### src/rtl/loproc_alu_seq.sv
// Sequencer that drives an external combinational ALU to execute 32-bit ops in one
// pass and 64-bit ADD64/SUB64 as a low/high pair with a chained carry.
//
// state   | meaning
// IDLE    | req_ready high, waiting for a request
// EXEC_LO | low operand words on the ALU, capture at clock end
// EXEC_HI | high operand words on the ALU with low-word carry chained in
// RESP    | rsp_* held until the consumer takes them
`ifndef DATA_WIDTH
`define DATA_WIDTH 32
`endif

module loproc_alu_seq (
  input  logic                     clk,
  input  logic                     rst,
  input  logic                     req_valid,
  output logic                     req_ready,
  input  logic [3:0]               req_op,
  input  logic [2*`DATA_WIDTH-1:0] req_a,
  input  logic [2*`DATA_WIDTH-1:0] req_b,
  output logic                     rsp_valid,
  input  logic                     rsp_ready,
  output logic [2*`DATA_WIDTH-1:0] rsp_result,
  output logic                     rsp_carry,
  output logic                     rsp_zero,
  output logic                     rsp_err,
  output logic [`DATA_WIDTH-1:0]   alu_x,
  output logic [`DATA_WIDTH-1:0]   alu_y,
  output logic                     alu_zx,
  output logic                     alu_zy,
  output logic                     alu_nx,
  output logic                     alu_ny,
  output logic                     alu_f,
  output logic                     alu_l,
  output logic                     alu_cs,
  output logic                     alu_asel,
  output logic                     alu_cin,
  input  logic [`DATA_WIDTH-1:0]   alu_out,
  input  logic                     alu_cout
);
  localparam int W = `DATA_WIDTH;

  typedef enum logic [1:0] {IDLE, EXEC_LO, EXEC_HI, RESP} state_t;
  typedef struct packed {
    logic zx, zy, nx, ny, f, l, cs, asel;
  } ctl_t;

  state_t         state;
  ctl_t           ctl_q;
  logic [3:0]     op_q;
  logic [W-1:0]   a_hi, b_hi, lo_q;
  logic           carry_flag;
  logic [2*W-1:0] fin_result;
  logic           fin_carry;

  function automatic ctl_t decode(input logic [3:0] op);
    ctl_t c;
    c = '0;
    case (op)
      4'd0:  c.f = 1'b1;
      4'd1:  begin c.ny = 1'b1; c.f = 1'b1; c.cs = 1'b1; end
      4'd3:  begin c.nx = 1'b1; c.ny = 1'b1; c.asel = 1'b1; end
      4'd4:  c.l = 1'b1;
      4'd5:  begin c.zy = 1'b1; c.l = 1'b1; c.asel = 1'b1; end
      4'd6:  begin c.f = 1'b1; c.cs = 1'b1; end
      4'd7:  c.f = 1'b1;
      4'd8:  begin c.ny = 1'b1; c.f = 1'b1; c.cs = 1'b1; end
      4'd9:  begin c.zy = 1'b1; c.l = 1'b1; end
      4'd10: begin c.zy = 1'b1; c.nx = 1'b1; c.f = 1'b1; c.cs = 1'b1; end
      default: c = '0;
    endcase
    return c;
  endfunction

  function automatic logic is_arith(input logic [3:0] op);
    return (op == 4'd0) || (op == 4'd1) || (op == 4'd6) ||
           (op == 4'd7) || (op == 4'd8) || (op == 4'd10);
  endfunction

  function automatic logic is_wide(input logic [3:0] op);
    return (op == 4'd7) || (op == 4'd8);
  endfunction

  assign {alu_zx, alu_zy, alu_nx, alu_ny, alu_f, alu_l, alu_cs, alu_asel} = ctl_q;

  // Illegal opcodes still run the ALU pass but their result is discarded.
  always_comb begin
    fin_result = '0;
    if (state == EXEC_HI)
      fin_result = {alu_out, lo_q};
    else if (op_q <= 4'd10)
      fin_result = {{W{1'b0}}, alu_out};
    fin_carry = is_arith(op_q) & alu_cout;
  end

  always_ff @(posedge clk) begin
    if (rst) begin
      state      <= IDLE;
      req_ready  <= 1'b1;
      rsp_valid  <= 1'b0;
      rsp_result <= '0;
      rsp_carry  <= 1'b0;
      rsp_zero   <= 1'b0;
      rsp_err    <= 1'b0;
      carry_flag <= 1'b0;
      alu_x      <= '0;
      alu_y      <= '0;
      alu_cin    <= 1'b0;
      ctl_q      <= '0;
      op_q       <= '0;
      a_hi       <= '0;
      b_hi       <= '0;
      lo_q       <= '0;
    end else begin
      case (state)
        IDLE: begin
          if (req_valid) begin
            op_q      <= req_op;
            a_hi      <= req_a[2*W-1:W];
            b_hi      <= req_b[2*W-1:W];
            alu_x     <= req_a[W-1:0];
            alu_y     <= req_b[W-1:0];
            ctl_q     <= decode(req_op);
            alu_cin   <= (req_op == 4'd1) || (req_op == 4'd8) || (req_op == 4'd10) ||
                         ((req_op == 4'd6) && carry_flag);
            req_ready <= 1'b0;
            state     <= EXEC_LO;
          end
        end
        EXEC_LO, EXEC_HI: begin
          if (state == EXEC_LO && is_wide(op_q)) begin
            lo_q     <= alu_out;
            alu_x    <= a_hi;
            alu_y    <= b_hi;
            ctl_q.cs <= 1'b1;
            alu_cin  <= alu_cout;
            state    <= EXEC_HI;
          end else begin
            rsp_result <= fin_result;
            rsp_carry  <= fin_carry;
            rsp_zero   <= (fin_result == '0);
            rsp_err    <= (op_q > 4'd10);
            if (is_arith(op_q))
              carry_flag <= alu_cout;
            rsp_valid  <= 1'b1;
            alu_x      <= '0;
            alu_y      <= '0;
            alu_cin    <= 1'b0;
            ctl_q      <= '0;
            state      <= RESP;
          end
        end
        RESP: begin
          if (rsp_ready) begin
            rsp_valid <= 1'b0;
            req_ready <= 1'b1;
            state     <= IDLE;
          end
        end
        default: state <= IDLE;
      endcase
    end
  end
endmodule

### config.mk
export PLATFORM = ihp-sg13g2
export DESIGN_NAME = loproc_alu_seq
export DESIGN_NICKNAME = d
export VERILOG_FILES = /design/src/rtl/loproc_alu_seq.sv
export SDC_FILE = /design/constraint.sdc
export NUM_CORES = 1
export LEC_CHECK = 0
export CELL_PAD_IN_SITES_DETAIL_PLACEMENT = 1
export CELL_PAD_IN_SITES_GLOBAL_PLACEMENT = 1
export CORE_AREA = 18 18 178 261
export CTS_CLUSTER_DIAMETER = 30
export CTS_CLUSTER_SIZE = 5
export DETAILED_ROUTE_END_ITERATION = 6
export DIE_AREA = 0 0 196 279
export DONT_BUFFER_PORTS = 1
export PLACE_DENSITY_LB_ADDON = 0.3
export SYNTH_ARGS = -nofsm -noshare
export SYNTH_HDL_FRONTEND = slang
export SYNTH_SLANG_ARGS = --single-unit
### constraint.sdc
create_clock -name clk -period 2.7 [get_ports clk]
set_input_delay 0.135 -clock clk [delete_from_list [all_inputs] [get_ports clk]]
set_output_delay 0.135 -clock clk [all_outputs]
set_load 0.02 [all_outputs]
**After elaboration in Yosys (flattened, before gate mapping)**

Cells that the tools add are included.

- $lt $le $gt $ge: 2
- Reduce and logical (&&, ||, !) cells: 35
- Eq/ne operators: 20
- Bitwise logic cells: 2
- Muxes and demuxes: 33

Operator list:

| cell | number |
|---|---|
| $mux W32 | 5 |
| $pmux W32 S2 | 2 |
| $logic_not A64 Y1 | 1 |
| $mux W64 | 1 |
| $eq A4 B3 Y1 const B | 6 |
| $eq A4 B4 Y1 const B | 5 |
| $mux W1 | 16 |
| $pmux W8 S2 | 1 |
| $reduce_and A3 Y1 | 4 |
| $reduce_and A2 Y1 | 5 |
| $logic_or A1 B1 Y1 | 9 |
| $reduce_or A3 Y1 | 3 |
| $eq A4 B1 Y1 const B | 2 |
| $logic_not A4 Y1 | 2 |
| $mux W8 | 1 |
| $mux W6 | 1 |
| $ne A2 B2 Y1 const B | 3 |
| $pmux W1 S2 | 3 |
| $pmux W2 S3 | 1 |
| $reduce_bool A2 Y1 | 3 |
| $reduce_or A2 Y1 | 3 |
| $reduce_or A6 Y1 | 1 |
| $eq A2 B2 Y1 const B | 2 |
| $eq A4 B2 Y1 const B | 1 |
| 9 further kinds | 11 |

- Word-level logic and storage cells: 115
- Register bits: 245
- Output and inout bits: 142

**Logic depth before layout (Yosys ltp)**

Gate-level depths: netlist of run 1.

- Word-level depth: 7
- Mapped depth: 8
- Mapped depth without buffers: 6

**Worst setup path before layout of run 1**

Ideal clock, no wire load.

- Kind: register to register
- Start point: register state[1]
- End point: register rsp_result[10]
- Data required time: 2569 ps
- Setup slack: 1624 ps
- Library setup time: 131 ps
- Period minus slack after synthesis: 1076 ps
- Path buffers: 3
- Data arrival time: 945 ps
- Cell stages (with the launch flop): 9
- Cells stage by stage: dfrbpq_1 -> buf_8 -> nand2b_2 -> a221oi_1 -> or2_1 -> buf_8 -> buf_4 -> nor2_1 -> nor3_1

- Longest elaborated chain between the ends: 4
- Elaborated cells on any way between the ends: 7
- Those cells by class: 2 x eq/ne; 1 x mux; 1 x bitwise; 3 x reduce/logical

RTL lines:

| element | line | source |
|---|---|---|
| start, declared | 48 | `state_t state;` |
| start signal, assigned | 98 | `state <= IDLE;` |
| start signal, assigned | 127 | `state <= EXEC_LO;` |
| start signal, assigned | 137 | `state <= EXEC_HI;` |
| $eq A2 B1 Y1 | 115, 131 |  |
| $logic_and A1 B1 Y1 | 131 | `if (state == EXEC_LO && is_wide(op_q)) begin` |
| $not A1 Y1 (no source line) | - |  |
| $reduce_and A2 Y1 (no source line) | - |  |
| end signal, assigned | 139 | `rsp_result <= fin_result;` |
| end, declared | 23 | `` output logic [2*`DATA_WIDTH-1:0] rsp_result, `` |

Parallel ways exist; a longest one is shown, timed or not.
A chain may end at the register's enable or synchronous reset.

**Final worst setup path of run 1**

- Start point: register op_q[3]
- End point: register rsp_result[54]

- Longest elaborated chain between the ends: 5
- Elaborated cells on any way between the ends: 6
- Those cells by class: 2 x eq/ne; 1 x bitwise; 3 x reduce/logical

RTL lines:

| element | line | source |
|---|---|---|
| start, declared | 50 | `logic [3:0] op_q;` |
| start signal, assigned | 118 | `op_q <= req_op;` |
| $eq A4 B3 Y1 / $eq A4 B4 Y1 (equally long branches) | 81 | `return (op == 4'd7) \|\| (op == 4'd8);` |
| $logic_or A1 B1 Y1 * | 81 |  |
| $logic_and A1 B1 Y1 * | 131 |  |
| $not A1 Y1 (no source line) * | - |  |
| $reduce_and A2 Y1 (no source line) * | - |  |

Mark *: on every way between the ends. The rest lies on a longest branch, timed or not.

==> report_table.html, run 1 <==
<table>
<tr><th>Metric</th><th>Value</th></tr>
<tr><th colspan="2">Power</th></tr>
<tr><td>Switching Power</td><td>2.53 mW</td></tr>
<tr><td>Sw frac</td><td>0.220</td></tr>
<tr><td>Overall power consumption</td><td>11.5 mW</td></tr>
<tr><td>Combinational power share</td><td>0.090</td></tr>
<tr><td>Max rail drop VDD</td><td>8.33 mV</td></tr>
<tr><td>Relative contribution of the clock network to total power</td><td>0.426</td></tr>
<tr><td>Internal power contribution</td><td>8.97 mW</td></tr>
<tr><td>Part of the power in registers</td><td>0.484</td></tr>
<tr><td>Cell Pwr Density</td><td>412 mW/mm2</td></tr>
<tr><td>Standby leakage power</td><td>690 nW</td></tr>
<tr><th colspan="2">STA</th></tr>
<tr><td>Endpoints failing hold</td><td>0</td></tr>
<tr><td>Min cycle time layout</td><td>between 2000 and 2500 ps</td></tr>
<tr><td>Setup-failing EPs final</td><td>0</td></tr>
<tr><td>RSZ-0062 raised after global routing</td><td>no</td></tr>
<tr><td>Sum of negative setup slack</td><td>0 ps</td></tr>
<tr><td>Clock Skew</td><td>14.3 ps</td></tr>
<tr><td>Achievable frequency</td><td>approximately 0.47 GHz</td></tr>
<tr><td>Pins over their fanout limit</td><td>0</td></tr>
<tr><td>Final period util</td><td>0.784</td></tr>
<tr><td>Transition time of the tightest slew-check pin</td><td>432 ps</td></tr>
<tr><td>Hold slack</td><td>24.4 ps</td></tr>
<tr><td>Headroom to the max-slew limit</td><td>0.828</td></tr>
<tr><td>Max-slew violations</td><td>0</td></tr>
<tr><th colspan="2">Synth</th></tr>
<tr><td>Synth unique cells</td><td>31</td></tr>
<tr><td>Top flip-flop cell by instance count after synthesis</td><td>dfrbpq_1</td></tr>
<tr><td>Avg Synthesized Cell Area</td><td>approximately 18 um2</td></tr>
<tr><td>Area of the mapped netlist</td><td>0.0201 mm2</td></tr>
<tr><td>Number of synthesis warnings</td><td>1</td></tr>
<tr><td>Top-area cell type share of the netlist area</td><td>0.596</td></tr>
<tr><td>Cell type with the largest total area after synthesis</td><td>dfrbpq_1</td></tr>
<tr><td>Largest cells by area after synthesis</td><td>dfrbpq_1, nand2_1, a221oi_1</td></tr>
<tr><td>Most numerous cell in the Yosys netlist</td><td>dfrbpq_1</td></tr>
<tr><td>Post-synthesis cell count</td><td>1,135</td></tr>
<tr><td>Number of storage elements in the synthesis netlist</td><td>approximately 240</td></tr>
<tr><td>Sequential fraction of the synthesis area</td><td>0.596</td></tr>
<tr><td>Most numerous cell types in the synthesized netlist</td><td>dfrbpq_1, nand2_1, nor2_1</td></tr>
<tr><th colspan="2">Job</th></tr>
<tr><td># Max-Cap Violations</td><td>0</td></tr>
<tr><th colspan="2">CTS</th></tr>
<tr><td>Clock transition at the register clock pins on the worst setup and hold paths after CTS</td><td>30 ps</td></tr>
<tr><td>Max Root-Sink Buffers</td><td>3</td></tr>
<tr><td>Number of post-CTS setup repair buffers</td><td>0</td></tr>
<tr><td>Number of buffers inserted during clock tree synthesis</td><td>65</td></tr>
<tr><td>Hold buffer count at cts</td><td>186</td></tr>
<tr><td>Worst skew pair latency</td><td>330 ps</td></tr>
<tr><td>Library cell used as clock root buffer</td><td>buf_8</td></tr>
<tr><td>Clock sink count</td><td>244</td></tr>
<tr><td>H-tree levels</td><td>3</td></tr>
<tr><td>CTS tree</td><td>built</td></tr>
<tr><td>Post-CTS resize count</td><td>0</td></tr>
<tr><th colspan="2">Detailed routing</th></tr>
<tr><td>Final antenna-violating net count</td><td>0</td></tr>
<tr><td>Detailed Routing Iterations Pass 1</td><td>5</td></tr>
<tr><td>Detailed Route WL</td><td>79,900 um</td></tr>
<tr><td>Routed length per placed instance</td><td>47.2 um</td></tr>
<tr><td>Post-route DRC violation count</td><td>0</td></tr>
<tr><td>Post-DR vias/cell</td><td>7.32</td></tr>
<tr><td>Via count</td><td>roughly 12k</td></tr>
<tr><td>Number of DRC markers in iteration 0</td><td>1,497</td></tr>
<tr><th colspan="2">Finish</th></tr>
<tr><td>Final instance area</td><td>0.0279 mm2</td></tr>
<tr><td>Layout-stage area growth over the synthesis result</td><td>39.3%</td></tr>
<tr><td>Count of fill cells added during filler insertion</td><td>2,252</td></tr>
<tr><td>Final core utilization</td><td>0.725</td></tr>
<tr><td>Fraction of final layout cells with drive strength greater than 1</td><td>0.0509</td></tr>
<tr><td>Total number of nets in the final design</td><td>1,841</td></tr>
<tr><th colspan="2">Min path</th></tr>
<tr><td>Class of the tightest hold or removal check</td><td>primary input to flip-flop</td></tr>
<tr><td>Min-delay src</td><td>req_valid</td></tr>
<tr><th colspan="2">Floorplan</th></tr>
<tr><td>Die X</td><td>196 um</td></tr>
<tr><td>Number of tapcells</td><td>0</td></tr>
<tr><td>Die footprint</td><td>0.0547 mm2</td></tr>
<tr><td>Die H</td><td>279 um</td></tr>
<tr><td>Total I/O pin count</td><td>311</td></tr>
<tr><td>Initial Utilization</td><td>0.520</td></tr>
<tr><td>Core footprint</td><td>0.0386 mm2</td></tr>
<tr><td>Site row count</td><td>64</td></tr>
<tr><th colspan="2">Critical path</th></tr>
<tr><td>Maximum fanout count along the critical path</td><td>8</td></tr>
<tr><td>Required time at the endpoint of the critical path</td><td>between 2000 and 3000 ps</td></tr>
<tr><td>Arrival time of data at the critical path endpoint</td><td>between 2000 and 2500 ps</td></tr>
<tr><td>Worst setup startpoint</td><td>op_q[3]</td></tr>
<tr><td>Worst Setup End Kind</td><td>flip-flop</td></tr>
<tr><td>Startpoint of the most critical register-to-register path</td><td>op_q[3]</td></tr>
<tr><td>CP Launch Type</td><td>flip-flop</td></tr>
<tr><td>Crit Path Class</td><td>flip-flop to flip-flop</td></tr>
<tr><th colspan="2">Global routing</th></tr>
<tr><td>Largest net degree at the start of global routing</td><td>58</td></tr>
<tr><td>Vias in the first global route</td><td>11.6k</td></tr>
<tr><td>GR Overflow Total</td><td>0</td></tr>
<tr><td>First-pass GRT wire length</td><td>103,000 um</td></tr>
<tr><td>Antenna violations before repair</td><td>1</td></tr>
<tr><td>Overall global routing resource usage</td><td>0.170</td></tr>
<tr><th colspan="2">Placed design</th></tr>
<tr><td>Gpl congestion</td><td>0.580</td></tr>
<tr><td>Placed instance area</td><td>0.0216 mm2</td></tr>
<tr><td>IO Port Bufs</td><td>0</td></tr>
<tr><td>Detailed Place HPWL</td><td>38,100 um</td></tr>
<tr><th colspan="2">Run status</th></tr>
<tr><td>Status</td><td>finished, final reports clean</td></tr>
</table>
## cell type report
cell class	count	area [um2]	area share
Antenna cell	2	10.9	0.000390
Clock buffer	68	2820	0.101
Clock inverter	18	114	0.00409
Inverter	5	27.2	0.000974
Multi-Input combinational cell	776	7070	0.253
Sequential cell	244	12000	0.428
Tie cell	245	1780	0.0636
Timing Repair Buffer	335	4160	0.149
## worst paths after layout
kind	endpoint	slack (ps)	depth (start not counted)
worst max-delay path	rsp_result[54]	580	9
worst min-delay path	state[0]	20	2
worst max register to register	rsp_result[54]	580	9
worst min register to register	a_hi[27]	310	2
## power by group through the flow
stage | combinational (mW) | sequential, mW | clock, mW
after floorplan | 0.520 | 5.50 | 0
after global placement | 0.594 | 5.57 | 0
after CTS | 0.859 | 5.55 | 4.69
after detailed placement | 0.622 | 5.58 | 0
after global routing | 1.10 | 5.59 | 4.99
final | 1.04 | 5.57 | 4.89
## critical path: stages (launching register included)
cell and delay, ps:
dfrbpq_1 230, nor2b_1 160, a221oi_1 150, nor2_2 230
buf_1 240, buf_1 190, buf_1 220, a22oi_1 100
nor2_1 70, dlygate4sd3_1 400
## cell usage in the layout, fill, tap and decap left out, types with 37 or more instances in the layout
cell type and count:
a21oi_1 117, a221oi_1 98, a22oi_1 37, buf_1 140
buf_16 56, dfrbpq_1 244, dlygate4sd3_1 190, nand2_1 212
nor2_1 145, nor3_1 102, tiehi 244
## through the flow
step                      std cells  setup WS (ps)
after CTS                      1653            752
after global routing           1693            478
after global placement         1381           1050
after floorplan                1378           1620
final                          1693            584
after detailed placement       1381            918
## kinds of logic after synthesis
logic type	after synthesis	synth area share
and+or+nand+nor	506	0.199
buffers and inverters	113	0.0506
xor gates and xnor gates	2	0.00145
DFF	244	0.596
muxes	1	0.000905
AOI/OAI and AO/OA	267	0.151
other	2	0.000724
## registers in the layout (all words and copies together) (netlist names)
name / flops
alu_y: 32
alu_ny: 1
rsp_err: 1
rsp_result: 64
alu_f: 1
alu_nx: 1
state: 2
alu_cs: 1
lo_q: 32
rsp_carry: 1
alu_x: 32
alu_l: 1
b_hi: 32
req_ready: 1
alu_asel: 1
rsp_zero: 1
carry_flag: 1
a_hi: 32
alu_zy: 1
op_q: 4
alu_cin: 1
rsp_valid: 1
## layer usage
layer / wire [um] / vias to the layer above / GRT usage
Metal4: 8560 / 14 / 0.0183
Metal1: - / 5079 / -
Metal2: 40100 / 6335 / 0.463
Metal3: 31200 / 973 / 0.228
Metal5: 97 / - / 0
No activity file was read; power rests on OpenSTA's default activity.
==> inputs of run 2 (changes only) <==
CORE_AREA = 18 18 194 284   (was 18 18 178 261)
DIE_AREA = 0 0 212 302   (was 0 0 196 279)
clock period = 1.8 ns   (was 2.7 ns; I/O delays follow)
==> report_table.html, run 2 (same netlist as run 1, synthesis figures left out) <==
<table>
<tr><th>Metric</th><th>Value</th></tr>
<tr><th colspan="2">STA</th></tr>
<tr><td>Clock Skew</td><td>9.38 ps</td></tr>
<tr><td>Final period util</td><td>0.979</td></tr>
<tr><td>Headroom to the max-slew limit</td><td>0.814</td></tr>
<tr><td>Max-slew violations</td><td>0</td></tr>
<tr><td>Pins over their fanout limit</td><td>1</td></tr>
<tr><td>Transition time of the tightest slew-check pin</td><td>~470 ps</td></tr>
<tr><td>RSZ-0062 raised after global routing</td><td>yes</td></tr>
<tr><td>Sum of negative setup slack</td><td>0 ps</td></tr>
<tr><td>Setup-failing EPs final</td><td>0</td></tr>
<tr><td>Min cycle time layout</td><td>1760 ps</td></tr>
<tr><td>Endpoints failing hold</td><td>about 110</td></tr>
<tr><td>Achievable frequency</td><td>between 0.5 and 0.6 GHz</td></tr>
<tr><td>Hold slack</td><td>-161 ps</td></tr>
<tr><th colspan="2">Global routing</th></tr>
<tr><td>Largest net degree at the start of global routing</td><td>238</td></tr>
<tr><td>Overall global routing resource usage</td><td>0.149</td></tr>
<tr><td>Antenna violations before repair</td><td>0</td></tr>
<tr><td>First-pass GRT wire length</td><td>roughly 110,000 um</td></tr>
<tr><td>GR Overflow Total</td><td>0</td></tr>
<tr><td>Vias in the first global route</td><td>about 12k</td></tr>
<tr><th colspan="2">Run status</th></tr>
<tr><td>Status</td><td>finished with violations</td></tr>
<tr><td>Violations in the final reports</td><td>negative hold slack, max-fanout violations</td></tr>
<tr><th colspan="2">Finish</th></tr>
<tr><td>Fraction of final layout cells with drive strength greater than 1</td><td>0.0872</td></tr>
<tr><td>Layout-stage area growth over the synthesis result</td><td>53.1%</td></tr>
<tr><td>Final instance area</td><td>0.0307 mm2</td></tr>
<tr><td>Inserted Diodes</td><td>0</td></tr>
<tr><td>Most common library cell in the layout ignoring fill and taps</td><td>dlygate4sd3_1</td></tr>
<tr><td>Top library cells by usage in the layout, fill and taps aside</td><td>dlygate4sd3_1, dfrbpq_1, tiehi, nand2_1, nor2_1</td></tr>
<tr><td>Total number of nets in the final design</td><td>1,942</td></tr>
<tr><td>Flip-flop count of the largest register after layout</td><td>64</td></tr>
<tr><td>Most flops, register</td><td>rsp_result</td></tr>
<tr><td>Count of fill cells added during filler insertion</td><td>2,736</td></tr>
<tr><th colspan="2">Min path</th></tr>
<tr><td>Hold-critical path depth</td><td>1</td></tr>
<tr><td>Class of the tightest hold or removal check</td><td>primary input to flip-flop</td></tr>
<tr><td>Min-delay src</td><td>rst</td></tr>
<tr><td>Hold Crit Endpoint</td><td>op_q[0]</td></tr>
<tr><th colspan="2">Power</th></tr>
<tr><td>Max rail drop VDD</td><td>25.0 mV</td></tr>
<tr><td>Cell Pwr Density</td><td>633 mW/mm2</td></tr>
<tr><td>Standby leakage power</td><td>approximately 1100 nW</td></tr>
<tr><th colspan="2">CTS</th></tr>
<tr><td>Max Root-Sink Buffers</td><td>3</td></tr>
<tr><td>Number of buffers inserted during clock tree synthesis</td><td>75</td></tr>
<tr><td>Worst skew pair latency</td><td>390 ps</td></tr>
<tr><td>Clock transition at the register clock pins on the worst setup and hold paths after CTS</td><td>20 ps</td></tr>
<tr><td>CTS tree</td><td>built</td></tr>
<tr><td>Clock sink count</td><td>244</td></tr>
<tr><td>H-tree levels</td><td>4</td></tr>
<tr><td>Library cell used as clock root buffer</td><td>buf_8</td></tr>
<tr><th colspan="2">Critical path</th></tr>
<tr><td>Crit Path Class</td><td>flip-flop to flip-flop</td></tr>
<tr><td>Worst Setup End Kind</td><td>flip-flop</td></tr>
<tr><td>Maximum fanout count along the critical path</td><td>7</td></tr>
<tr><td>Arrival time of data at the critical path endpoint</td><td>slightly above 2000 ps</td></tr>
<tr><td>Worst setup startpoint</td><td>op_q[3]</td></tr>
<tr><td>Worst r2r dst</td><td>alu_y[19]</td></tr>
<tr><td>Startpoint of the most critical register-to-register path</td><td>op_q[3]</td></tr>
<tr><td>Required time at the endpoint of the critical path</td><td>around 2100 ps</td></tr>
<tr><td>Logic depth of the worst register-to-register path</td><td>9</td></tr>
<tr><td>Worst setup slack for register-to-register paths</td><td>40 ps</td></tr>
<tr><td>CP Launch Type</td><td>flip-flop</td></tr>
<tr><th colspan="2">Job</th></tr>
<tr><td># Max-Cap Violations</td><td>0</td></tr>
<tr><th colspan="2">Detailed routing</th></tr>
<tr><td>Detailed Route WL</td><td>76,000 um</td></tr>
<tr><td>Post-route DRC violation count</td><td>0</td></tr>
<tr><td>Final antenna-violating net count</td><td>0</td></tr>
<tr><td>Routed length per placed instance</td><td>42.2 um</td></tr>
<tr><td>Post-DR vias/cell</td><td>6.84</td></tr>
<tr><td>Number of DRC markers in iteration 0</td><td>~1.0k</td></tr>
<tr><td>Detailed Routing Iterations Pass 1</td><td>5</td></tr>
<tr><td>Via count</td><td>12.3k</td></tr>
<tr><th colspan="2">Floorplan</th></tr>
<tr><td>Die H</td><td>slightly above 300 um</td></tr>
<tr><td>Core footprint</td><td>roughly 0.046 mm2</td></tr>
<tr><td>Initial Utilization</td><td>0.431</td></tr>
<tr><td>Die X</td><td>212 um</td></tr>
<tr><td>Site row count</td><td>70</td></tr>
<tr><td>Number of tapcells</td><td>0</td></tr>
<tr><td>Die footprint</td><td>approximately 0.064 mm2</td></tr>
<tr><td>Total I/O pin count</td><td>311</td></tr>
<tr><th colspan="2">Placed design</th></tr>
<tr><td>IO Port Bufs</td><td>0</td></tr>
<tr><td>Gpl congestion</td><td>approximately 0.58</td></tr>
<tr><td>Detailed Place HPWL</td><td>between 30,000 and 40,000 um</td></tr>
<tr><td>Placed instance area</td><td>between 0.02 and 0.025 mm2</td></tr>
</table>
==> run 2: cell types whose count changed in the layout (fill, tap and decap cells not counted), moves of 5 or more <==
cell           change
dlygate4sd3_1    +101
buf_1             -50
buf_2             +31
buf_16            +24
inv_1              +5
==> run 2: where the power goes <==
group / switching (mW) / internal [mW]
logic: 0.968 / 0.783
clock network: 2.59 / 6.71
registers: 0.446 / 7.91
==> run 2: stage by stage <==
step                      instances  total power [mW]  setup WS (ps)   util
final                          1801              19.4           38.0  0.660
after global routing           1801              19.8          -97.9  0.660
after CTS                      1795              18.9           6.89  0.657
after detailed placement       1390              9.34            244  0.468
after global placement         1390              9.30            297  0.468
after floorplan                1378              9.03            724      -
==> run 2: final cells by class <==
class	instances	area, um2	share of cell area
tie	245	1780	0.0579
multi-input combinational	776	7150	0.233
clock inverter	19	112	0.00366
inverter	5	27.2	0.000887
timing repair buffer	426	5910	0.192
sequential	244	12000	0.389
clock buffer	86	3770	0.123
==> run 2: worst max path at each step <==
stage | end | slack, ps | cells past startpoint
6_report | alu_y[19] | 40 | 9
3_5_place_dp | alu_y[12] | 240 | 7
2_1_floorplan | rsp_result[10] | 720 | 8
4_1_cts | a_hi[13] | 7 | 8
3_3_place_gp | alu_y[6] | 300 | 7
5_1_grt | alu_y[19] | -100 | 9
==> run 2: layer usage <==
metal,up-vias,share of wire,routed length [um],track usage
Metal1,5295,-,-,-
Metal4,9,0.086,6550,0.0146
Metal2,6215,0.53,40300,0.411
Metal3,800,0.38,29100,0.197
Metal5,-,0.00088,67,0
==> run 2: timing repair <==
| item | CTS | global route |
|---|---|---|
| setup endpoints to repair | 0 | 114 |
| setup buffers | 0 | 14 |
| hold buffers | 300 | 1 |
| resized for setup | 0 | 49 |
| endpoints found under the hold margin | 244 | 6 |
==> run 2: critical path, stage by stage, from the launching register on <==
cell	delay (ps)
dfrbpq_1	230
nor2b_2	140
a22oi_1	90
nor2_2	100
buf_8	110
buf_2	140
buf_1	120
a221oi_1	110
nor3_1	160
dlygate4sd3_1	430
